[config.mk]
export PLATFORM = ihp-sg13g2
export DESIGN_NAME = mem_arbiter_flat
export DESIGN_NICKNAME = d
export VERILOG_FILES = /design/src/rtl/mem_pkg.sv /design/src/rtl/mem_arbiter_if.sv /design/src/rtl/rr_arbiter2.sv /design/src/rtl/mem_arbiter.sv /design/src/flat_wrapper.sv
export SDC_FILE = /design/constraint.sdc
export NUM_CORES = 1
export LEC_CHECK = 0
export ABC_AREA = 1
export BUFFER_PORTS_ARGS = -buffer_cell sg13g2_buf_4
export CAP_MARGIN = 20
export CORE_UTILIZATION = 45
export CTS_CLUSTER_DIAMETER = 150
export CTS_CLUSTER_SIZE = 8
export DETAILED_ROUTE_END_ITERATION = 8
export PLACE_DENSITY_LB_ADDON = 0.05
export RECOVER_POWER = 100
export SYNTH_ARGS = -nofsm -noshare
export SYNTH_HDL_FRONTEND = slang
export SYNTH_HIERARCHICAL = 1
export SYNTH_SLANG_ARGS = --single-unit
[constraint.sdc]
create_clock -name clk -period 1.7 [get_ports clk]
set_input_delay 0.34 -clock clk [delete_from_list [all_inputs] [get_ports clk]]
set_output_delay 0.34 -clock clk [all_outputs]
set_load 0.02 [all_outputs]
[src/rtl/mem_pkg.sv]
// Shared widths, port identifiers and request payload for the two-port memory arbiter.
package mem_pkg;

  localparam int unsigned ADDR_W    = 6;
  localparam int unsigned DATA_W    = 16;
  localparam int unsigned N_PORTS   = 2;
  localparam int unsigned MEM_DEPTH = 1 << ADDR_W;

  typedef logic [0:0] port_id_t;

  localparam port_id_t PORT0 = 1'b0;
  localparam port_id_t PORT1 = 1'b1;

  typedef struct packed {
    logic              we;
    logic [ADDR_W-1:0] addr;
    logic [DATA_W-1:0] wdata;
  } mem_op_t;

endpackage

[src/rtl/mem_arbiter_if.sv]
// Requester and memory-side signal bundle for mem_arbiter; master = requesters, slave = arbiter.
interface mem_arbiter_if;
  import mem_pkg::*;

  logic              req0, req1;
  logic              we0, we1;
  logic [ADDR_W-1:0] addr0, addr1;
  logic [DATA_W-1:0] wdata0, wdata1;
  logic              gnt0, gnt1;
  logic              rvalid0, rvalid1;
  logic [DATA_W-1:0] rdata0, rdata1;

  logic [ADDR_W-1:0] mem_addr;
  logic [DATA_W-1:0] mem_wdata;
  logic              mem_read, mem_write;
  logic [DATA_W-1:0] mem_rdata;

  modport master (
    output req0, req1, we0, we1, addr0, addr1, wdata0, wdata1,
    input  gnt0, gnt1, rvalid0, rvalid1, rdata0, rdata1
  );

  modport slave (
    input  req0, req1, we0, we1, addr0, addr1, wdata0, wdata1, mem_rdata,
    output gnt0, gnt1, rvalid0, rvalid1, rdata0, rdata1,
    output mem_addr, mem_wdata, mem_read, mem_write
  );

  modport mem (
    input  mem_addr, mem_wdata, mem_read, mem_write,
    output mem_rdata
  );

endinterface

[src/rtl/rr_arbiter2.sv]
// Two-requester grant logic: round-robin on last grant, or fixed priority to port 0.
module rr_arbiter2
  import mem_pkg::*;
(
  input  logic [1:0] req_i,
  input  port_id_t   last_gnt_i,
  input  logic       mode_i,
  output logic [1:0] gnt_o
);

  always_comb begin
    gnt_o = 2'b00;
    case (req_i)
      2'b01:   gnt_o = 2'b01;
      2'b10:   gnt_o = 2'b10;
      2'b11:   gnt_o = (mode_i || (last_gnt_i == PORT1)) ? 2'b01 : 2'b10;
      default: gnt_o = 2'b00;
    endcase
  end

endmodule

[src/rtl/mem_arbiter.sv]
// Two-port arbiter onto a shared data memory, with a read-return tracking pipe per port.
module mem_arbiter
  import mem_pkg::*;
#(
  parameter int unsigned PRIORITY_MODE = 0
) (
  input  logic          clk,
  input  logic          reset,
  mem_arbiter_if.slave  bus
);

  localparam logic FIXED_PRIO = 1'(PRIORITY_MODE != 0);

  logic [N_PORTS-1:0] req_c;
  logic [N_PORTS-1:0] gnt_c;
  logic               any_gnt_c;
  mem_op_t            op_c;
  logic               rd_c;

  port_id_t           last_gnt_q, last_gnt_d;
  logic               s1_vld_q, s1_vld_d;
  port_id_t           s1_port_q, s1_port_d;
  logic [N_PORTS-1:0] rvalid_q, rvalid_d;
  logic [DATA_W-1:0]  rdata_q [N_PORTS];
  logic [DATA_W-1:0]  rdata_d [N_PORTS];

  // Reset masks requests so no grant or memory strobe escapes during reset.
  assign req_c = {bus.req1, bus.req0} & {N_PORTS{~reset}};

  rr_arbiter2 u_arb (
    .req_i      (req_c),
    .last_gnt_i (last_gnt_q),
    .mode_i     (FIXED_PRIO),
    .gnt_o      (gnt_c)
  );

  assign any_gnt_c = |gnt_c;

  // Winner payload mux; zero when nothing is granted.
  always_comb begin
    op_c = '0;
    if (gnt_c[0]) begin
      op_c.we    = bus.we0;
      op_c.addr  = bus.addr0;
      op_c.wdata = bus.wdata0;
    end else if (gnt_c[1]) begin
      op_c.we    = bus.we1;
      op_c.addr  = bus.addr1;
      op_c.wdata = bus.wdata1;
    end
  end

  assign rd_c          = any_gnt_c & ~op_c.we;
  assign bus.gnt0      = gnt_c[0];
  assign bus.gnt1      = gnt_c[1];
  assign bus.mem_addr  = op_c.addr;
  assign bus.mem_wdata = op_c.wdata;
  assign bus.mem_read  = rd_c;
  assign bus.mem_write = any_gnt_c & op_c.we;

  always_comb begin
    last_gnt_d = last_gnt_q;
    s1_vld_d   = rd_c;
    s1_port_d  = gnt_c[1] ? PORT1 : PORT0;
    rvalid_d   = '0;
    rdata_d    = rdata_q;
    if (any_gnt_c) last_gnt_d = gnt_c[1] ? PORT1 : PORT0;
    // Memory data for the stage-1 read is valid this cycle; land it on its own port.
    if (s1_vld_q) begin
      rvalid_d[s1_port_q] = 1'b1;
      rdata_d[s1_port_q]  = bus.mem_rdata;
    end
  end

  always_ff @(posedge clk) begin
    if (reset) begin
      last_gnt_q <= PORT1;
      s1_vld_q   <= 1'b0;
      s1_port_q  <= PORT0;
      rvalid_q   <= '0;
      rdata_q    <= '{default: '0};
    end else begin
      last_gnt_q <= last_gnt_d;
      s1_vld_q   <= s1_vld_d;
      s1_port_q  <= s1_port_d;
      rvalid_q   <= rvalid_d;
      rdata_q    <= rdata_d;
    end
  end

  assign bus.rvalid0 = rvalid_q[0];
  assign bus.rvalid1 = rvalid_q[1];
  assign bus.rdata0  = rdata_q[0];
  assign bus.rdata1  = rdata_q[1];

endmodule

[src/flat_wrapper.sv]
// flat-port wrapper written by rule: the top's interface ports become plain ports
module mem_arbiter_flat import mem_pkg::*;
#(
  parameter int unsigned PRIORITY_MODE = 0
)
  (clk, reset, bus_req0, bus_req1, bus_we0, bus_we1, bus_addr0, bus_addr1, bus_wdata0, bus_wdata1, bus_mem_rdata, bus_gnt0, bus_gnt1, bus_rvalid0, bus_rvalid1, bus_rdata0, bus_rdata1, bus_mem_addr, bus_mem_wdata, bus_mem_read, bus_mem_write);
  mem_arbiter_if bus_i ();
  input  logic clk;
  input  logic reset;
  input wire logic [$bits(bus_i.req0)-1:0] bus_req0;
  input wire logic [$bits(bus_i.req1)-1:0] bus_req1;
  input wire logic [$bits(bus_i.we0)-1:0] bus_we0;
  input wire logic [$bits(bus_i.we1)-1:0] bus_we1;
  input wire logic [$bits(bus_i.addr0)-1:0] bus_addr0;
  input wire logic [$bits(bus_i.addr1)-1:0] bus_addr1;
  input wire logic [$bits(bus_i.wdata0)-1:0] bus_wdata0;
  input wire logic [$bits(bus_i.wdata1)-1:0] bus_wdata1;
  input wire logic [$bits(bus_i.mem_rdata)-1:0] bus_mem_rdata;
  output wire logic [$bits(bus_i.gnt0)-1:0] bus_gnt0;
  output wire logic [$bits(bus_i.gnt1)-1:0] bus_gnt1;
  output wire logic [$bits(bus_i.rvalid0)-1:0] bus_rvalid0;
  output wire logic [$bits(bus_i.rvalid1)-1:0] bus_rvalid1;
  output wire logic [$bits(bus_i.rdata0)-1:0] bus_rdata0;
  output wire logic [$bits(bus_i.rdata1)-1:0] bus_rdata1;
  output wire logic [$bits(bus_i.mem_addr)-1:0] bus_mem_addr;
  output wire logic [$bits(bus_i.mem_wdata)-1:0] bus_mem_wdata;
  output wire logic [$bits(bus_i.mem_read)-1:0] bus_mem_read;
  output wire logic [$bits(bus_i.mem_write)-1:0] bus_mem_write;
  assign bus_i.req0 = bus_req0;
  assign bus_i.req1 = bus_req1;
  assign bus_i.we0 = bus_we0;
  assign bus_i.we1 = bus_we1;
  assign bus_i.addr0 = bus_addr0;
  assign bus_i.addr1 = bus_addr1;
  assign bus_i.wdata0 = bus_wdata0;
  assign bus_i.wdata1 = bus_wdata1;
  assign bus_i.mem_rdata = bus_mem_rdata;
  assign bus_gnt0 = bus_i.gnt0;
  assign bus_gnt1 = bus_i.gnt1;
  assign bus_rvalid0 = bus_i.rvalid0;
  assign bus_rvalid1 = bus_i.rvalid1;
  assign bus_rdata0 = bus_i.rdata0;
  assign bus_rdata1 = bus_i.rdata1;
  assign bus_mem_addr = bus_i.mem_addr;
  assign bus_mem_wdata = bus_i.mem_wdata;
  assign bus_mem_read = bus_i.mem_read;
  assign bus_mem_write = bus_i.mem_write;
  mem_arbiter #(.PRIORITY_MODE(PRIORITY_MODE)) u_core (.clk(clk), .reset(reset), .bus(bus_i));
endmodule
==> metrics.log, run 1 <==
[metrics] leading post-synthesis cells by cell area: dfrbpq_1 (49%), nand2_1 (9.6%), o21ai_1 (5.4%)
[metrics] post-route worst hold slack: 0.274 ns
[metrics] highest net fanout along the worst path: 8
[metrics] count of endpoints failing hold in the final timing report: 0
[metrics] class of the tightest hold or removal check: in2reg
[metrics] Synth Instances: 245
[metrics] Max-slew headroom: 0.904
[metrics] static power due to leakage: 0.177 uW
[metrics] Total Power: 1890 uW
[metrics] Total Negative Setup Slacks: 0 ns
[metrics] post-cts resize count: 0
[metrics] CTS H-Tree Depth: 3
[metrics] number of nets at the end of the flow: 491
[metrics] length of the first detailed-routing pass in iterations: 4
[metrics] via count of the first global-routing pass: 2142
[metrics] total CTS buffers: 9
[metrics] first-pass GRT wire length: 13800 microns
[metrics] clock tree sinks: 37
[metrics] wire length reported by the detailed router: 9210 microns
[metrics] total half-perimeter wirelength after legalization and detailed placement: 7900 microns
[metrics] clk slew on worst S/H paths: 0.04 ns
[metrics] largest stage delay on the critical path: 0.15 ns
[metrics] Horiz. Die Dim: 126 microns
[metrics] number of max-capacitance violations reported: 0
[metrics] total via count after detailed routing: 1928
[metrics] number of buffers inserted to repair setup after CTS: 0
[metrics] clock insertion delay at the later pin of the skew report: 0.22 ns
[metrics] Worst path slowest cell: buf_1
[metrics] Yosys warning count: 5
[metrics] final routed wire length divided by cell count: 21.6 microns
[metrics] share of synthesized area spent on multiplexers: 0
[metrics] Total GRT Usage: 0.0806
[metrics] Cell Area, Synth: 3710 sq um
[metrics] share of the synthesized area in the top cell type: 0.489
[metrics] required time of the worst setup path: 1.36 ns
[metrics] Post-CTS Hold Buffers: 0
[metrics] cells traversed along the worst timing path: buf_4, nor2b_2, inv_2, nor3_2, nor2b_2, inv_4, nand2_2, buf_2, o21ai_1, buf_1
[metrics] worst path bufs/invs: 5
[metrics] Antenna Cells: 0
[metrics] Setup crit start kind: input pin
[metrics] clock root cell: buf_4
[metrics] count of state elements after synthesis: 37
[metrics] arrival time of the worst setup path: 1.24 ns
[metrics] port bufs: 125
[metrics] number of filler instances in the final layout: 428
[metrics] Slew Viols, Final: 0
[metrics] clock skew: 0.00346 ns
[metrics] initial antenna violation count: 0
[metrics] maximum ir drop on the vdd rail: 3.24 mV
[metrics] nature of the critical path endpoint: output port
[metrics] total global routing overflow: 0
[metrics] unrepaired setup endpoints after global routing: false
[metrics] xor and xnor area share after synthesis: 0
[metrics] share of the cycle needed by the critical path after routing: 0.928
[metrics] cell seen most often among critical-path stages: nor2b_2
[metrics] die height: 126 microns
[metrics] FP Rows: 23
[metrics] largest net degree at the start of global routing: 9
[metrics] compound-gate portion of the synthesized area: 0.108
[metrics] well tap count: 0
[metrics] Final Setup Violations: 0
[metrics] simple logic cell fraction of the synthesized area: 0.299
[metrics] slew at the pin closest to its max-slew limit: 0.242 ns
[metrics] final core utilization: 0.694
[metrics] buffer depth of the longest clock path: 2
[metrics] synth unique cells: 23
[metrics] worst setup path category: in2out
[metrics] areal power density over the cells: 347 nW/um^2
[metrics] clock tree from TritonCTS: done
[metrics] core outline area: 7850 sq um
[metrics] num ports: 126
[metrics] Min Clock Period, post-route: 1.58 ns
[metrics] gp weighted congestion: 0.611
[metrics] share of synthesized area occupied by flip-flops and latches: 0.489
[metrics] Detail Route Antenna Nets: 0
[metrics] violation count after the first detailed-routing iteration: 40
[metrics] post-synthesis average cell area: 15.1 sq um
[metrics] top achievable clock speed: 634 MHz
[metrics] outcome: complete, no violations
[metrics] Area Overhead vs Synth: 46.8%
[metrics] critical path's top delay family: buffers and inverters
[metrics] pins over their fanout limit: 0
[metrics] total DRC errors in the routed layout: 0
[metrics] fraction of layout cells with a size suffix above 1: 0.277
[metrics] starting density of the core: 0.473
[metrics] via count normalized by instance count: 4.53
[metrics] cell type with the largest total area after synthesis: dfrbpq_1
[metrics] Die ar.: 15800 sq um
[metrics] dominant combinational cell family by area after synthesis: simple AND/OR/NAND/NOR gates
==> per-stage QoR <==
stage / std cells / setup WS [ns] / area, sq um
6_report: 426 / 0.123 / 5450
5_1_grt: 426 / 0.0153 / 5450
4_1_cts: 426 / 0.0770 / 5910
3_5_place_dp: 414 / 0.0768 / 5760
3_3_place_gp: 414 / 0.120 / 5760
2_1_floorplan: 282 / 0.0266 / 3980
==> final timing paths <==
path / startpoint / to / slack, ns / cells after the start
worst max-delay path: bus_req1 / bus_mem_wdata[15] / 0.12 / 10
worst min register to register: u_core/bus.rdata0[9] / u_core/bus.rdata0[9] / 0.30 / 2
worst min-delay path: reset / u_core/bus.rdata0[5] / 0.27 / 2
worst max register to register: u_core/s1_vld_q / u_core/bus.rdata1[9] / 0.60 / 6
==> final cells by class <==
type	instances	area (sq um)	area share
Sequential cell	37	1810	0.333
Clock inverter	3	16.3	0.00300
Timing Repair Buffer	146	1570	0.289
Inverter	30	178	0.0327
Clock buffer	9	131	0.0240
Multi-Input combinational cell	162	1450	0.266
Tie cell	39	283	0.0520
==> where the power goes <==
part | switching [uW] | internal [uW]
registers | 8.99 | 1210
clock network | 193 | 199
logic | 147 | 130
total | 349 | 1540
==> flip-flops by register name, summed over array words and instances, names as in the netlist <==
| signal | count |
|---|---|
| u_core/bus.rdata1 | 16 |
| u_core/bus.rdata0 | 16 |
| u_core/rvalid_q | 2 |
| u_core/s1_port_q | 1 |
| u_core/last_gnt_q | 1 |
| u_core/s1_vld_q | 1 |
==> layout by cell type, fill, tap and decap left out, types with 8 or more instances in the layout <==
cell type,instances
buf_1,72
nor2_2,9
nor3_1,8
tiehi,37
nand2_1,55
inv_1,29
nor2_1,26
buf_4,79
a21oi_1,11
o21ai_1,22
nor3_2,9
dfrbpq_1,37
==> per-layer routing <==
metal / wire length [microns] / share of wire / vias to the layer above / global-route usage
Metal5: 0 / 0 / - / 0
Metal1: - / - / 1109 / -
Metal3: 4560 / 0.50 / 12 / 0.142
Metal2: 4620 / 0.50 / 807 / 0.185
Metal4: 28 / 0.0030 / 0 / 0
==> cells by family (layout without fill, tap and decap cells) <==
logic type             after synthesis  in the layout
and+or+nand+nor                    124            124
DFF                                 37             37
other                                2             39
buffers and inverters               44            188
AOI/OAI and AO/OA                   38             38
==> synthesized netlist by cell type, drive strengths merged <==
cell and number:
nand3 4, nand2 61, dfrbpq 37, nor2 35, o21ai 22, inv 30
nor2b 5, nand2b 2, nor3 17, buf 14, tielo 1, a21oi 16
tiehi 1
Power figures use the tool's default switching activity.
==> run 2: changes to the inputs <==
--- a/config.mk
+++ b/config.mk
@@ -8,6 +8,7 @@
 export ABC_AREA = 1
 export BUFFER_PORTS_ARGS = -buffer_cell sg13g2_buf_4
 export CAP_MARGIN = 20
+export CORE_ASPECT_RATIO = 1.25
 export CORE_UTILIZATION = 45
 export CTS_CLUSTER_DIAMETER = 150
 export CTS_CLUSTER_SIZE = 8
==> run 2 against run 1 <==
Net effect: wire length up 0.99%; largest power group unchanged; maximum frequency down 2.8%; critical path depth down 2; global-route usage up 0.37 points; total power up 1.1%; critical path type unchanged; worst hold slack better by 0.011 ns.
==> metrics.log, run 2 (same netlist as run 1, synthesis figures left out) <==
[metrics] Die ar.: 15900 sq um (+0.26%)
[metrics] Final Setup Violations: 0 (unchanged)
[metrics] clock tree sinks: 37 (unchanged)
[metrics] clock insertion delay at the later pin of the skew report: 0.22 ns (about the same)
[metrics] num ports: 126 (unchanged)
[metrics] Metal4 Wirelength: 157 microns (+460%)
[metrics] Area Overhead vs Synth: 49.5%
[metrics] number of buffers inserted to repair setup after CTS: 0 (unchanged)
[metrics] outcome: complete, no violations
[metrics] largest stage delay on the critical path: 0.18 ns (+0.03 ns)
[metrics] unrepaired setup endpoints after global routing: true
[metrics] cells traversed along the worst timing path: buf_4, nor2b_2, nand3_1, nand2_1, nand2_2, buf_1, o21ai_1, buf_4
[metrics] R2R Setup Slk: 0.63 ns (+0.03 ns)
[metrics] share of the cycle needed by the critical path after routing: 0.954 (+0.0263)
[metrics] routed wire length on Metal3: 4370 microns (-4.2%)
[metrics] Metal2 wire length: 4780 microns (+3.3%)
[metrics] total half-perimeter wirelength after legalization and detailed placement: 7900 microns (about the same)
[metrics] CTS H-Tree Depth: 3 (unchanged)
[metrics] clock tree from TritonCTS: done
[metrics] nature of the critical path endpoint: output port
[metrics] wire length reported by the detailed router: 9300 microns (+0.99%)
[metrics] violation count after the first detailed-routing iteration: 84 (+110%)
[metrics] Total GRT Usage: 0.0843 (+0.00367)
[metrics] clock skew: 0.00499 ns (+0.00153 ns)
[metrics] critical hold path startpoint: bus_mem_rdata[5]
[metrics] clock root cell: buf_4
[metrics] areal power density over the cells: 344 nW/um^2 (-0.76%)
[metrics] class of the tightest hold or removal check: in2reg
[metrics] worst r2r dst: u_core/bus.rdata1[14]
[metrics] Horiz. Die Dim: 116 microns (-7.6%)
[metrics] via count normalized by instance count: 4.76 (+5.1%)
[metrics] Worst path slowest cell: buf_1
[metrics] buffer depth of the longest clock path: 2 (unchanged)
[metrics] top achievable clock speed: 616 MHz (-2.8%)
[metrics] cell seen most often among critical-path stages: buf_4
[metrics] first-pass GRT wire length: 14400 microns (+4.1%)
[metrics] Detail Route Antenna Nets: 0 (unchanged)
[metrics] startpoint of the lowest-slack register-to-register path: u_core/s1_vld_q
[metrics] starting density of the core: 0.468 (-0.00476)
[metrics] FP Rows: 26 (+13%)
[metrics] Slew Viols, Final: 0 (unchanged)
[metrics] clk slew on worst S/H paths: 0.04 ns (about the same)
[metrics] worst setup path category: in2out
[metrics] initial antenna violation count: 0 (unchanged)
[metrics] length of the first detailed-routing pass in iterations: 4 (unchanged)
[metrics] slew at the pin closest to its max-slew limit: 0.236 ns (-0.00544 ns)
[metrics] arrival time of the worst setup path: 1.28 ns (+0.04 ns)
[metrics] port bufs: 125 (unchanged)
[metrics] hold path endpoint: u_core/bus.rdata0[5]
[metrics] core outline area: 7930 sq um (+1.0%)
[metrics] worst hold path stage count: 3 (+1)
[metrics] count of endpoints failing hold in the final timing report: 0 (unchanged)
[metrics] most frequent cells in the layout: buf_4 (94), nand2_1 (59), buf_1 (58), dfrbpq_1 (37), tiehi (37)
[metrics] fraction of layout cells with a size suffix above 1: 0.299 (+0.0218)
[metrics] most common cell after layout, fill and taps aside: buf_4
[metrics] required time of the worst setup path: 1.36 ns (about the same)
[metrics] number of max-capacitance violations reported: 0 (unchanged)
[metrics] total CTS buffers: 9 (unchanged)
[metrics] number of nets at the end of the flow: 490 (-0.20%)
[metrics] gp weighted congestion: 0.588 (-3.7%)
[metrics] final routed wire length divided by cell count: 21.9 microns (+1.2%)
[metrics] total global routing overflow: 0 (unchanged)
[metrics] via count of the first global-routing pass: 2162 (+0.93%)
[metrics] reg2reg path depth: 5 (-1)
[metrics] highest net fanout along the worst path: 8 (unchanged)
[metrics] Min Clock Period, post-route: 1.62 ns (+0.0447 ns)
[metrics] Antenna Cells: 0 (unchanged)
[metrics] Total Negative Setup Slacks: 0 ns (unchanged)
[metrics] Setup crit start kind: input pin
[metrics] die height: 137 microns (+8.5%)
[metrics] Total Power: 1910 uW (+1.1%)
[metrics] pins over their fanout limit: 0 (unchanged)
[metrics] total via count after detailed routing: 2021 (+4.8%)
[metrics] Max-slew headroom: 0.906 (+0.00217)
[metrics] top layer used by detailed routing: Metal4
[metrics] total DRC errors in the routed layout: 0 (unchanged)
[metrics] post-route worst hold slack: 0.285 ns (+0.0106 ns)
[metrics] largest net degree at the start of global routing: 9 (unchanged)
[metrics] static power due to leakage: 0.181 uW (+2.2%)
[metrics] maximum ir drop on the vdd rail: 5.27 mV (+63%)
[metrics] well tap count: 0 (unchanged)
run 2: cell count changes in the layout (fill, tap and decap cells not counted), moves of 4 or more:
cell / change
buf_1: -14
nand2_2: -4
nor2_1: +7
a21oi_2: +5
a21oi_1: -5
buf_4: +15
nand2_1: +4
nor2_2: -7
run 2: worst max path at each step:
stage | from | to | slack [ns] | depth (start not counted)
2_1_floorplan | reset | bus_mem_addr[0] | 0.03 | 11
3_3_place_gp | bus_req0 | bus_mem_wdata[5] | 0.08 | 8
3_5_place_dp | bus_req0 | bus_mem_wdata[6] | 0.07 | 8
4_1_cts | bus_req0 | bus_mem_wdata[14] | 0.06 | 8
5_1_grt | bus_req1 | bus_mem_addr[2] | -0.02 | 8
6_report | bus_req1 | bus_mem_wdata[6] | 0.08 | 8
run 2: stage by stage:
stage,utilization,cells,instance area (sq um),setup slack (ns)
after floorplan,-,282,3980,0.0266
after global placement,0.726,413,5750,0.0829
final,0.700,425,5540,0.0779
after CTS,0.744,425,5900,0.0640
after global routing,0.700,425,5540,-0.0249
after detailed placement,0.726,413,5750,0.0683
run 2: what timing repair did:
item,4_1_cts,5_1_grt
gates resized for setup,0,2
endpoints found under the hold margin,0,0
endpoints found under the setup margin,0,16
hold buffers,0,0
run 2: power breakdown:
| part | switching (uW) | total, uW | internal, uW |
|---|---|---|---|
| logic | 148 | 292 | 144 |
| clock network | 197 | 396 | 199 |
| registers | 9.42 | 1220 | 1210 |
run 2: per-layer routing:
layer	track usage	vias up
Metal5	0	-
Metal4	0	0
Metal3	0.133	26
Metal2	0.217	883
Metal1	-	1112
run 2: layout make-up:
cell class / instances / area, sq um
Multi-Input combinational cell: 162 / 1450
Clock inverter: 3 / 16.3
Tie cell: 39 / 283
Fill cell: 422 / 2380
Sequential cell: 37 / 1810
Timing Repair Buffer: 145 / 1670
Inverter: 30 / 178
Clock buffer: 9 / 131
run 2: critical path, delay by kind of cell:
family,cells,cell delay (ns)
compound gates,1,0.13
simple gates,4,0.44
buf+inv,3,0.37
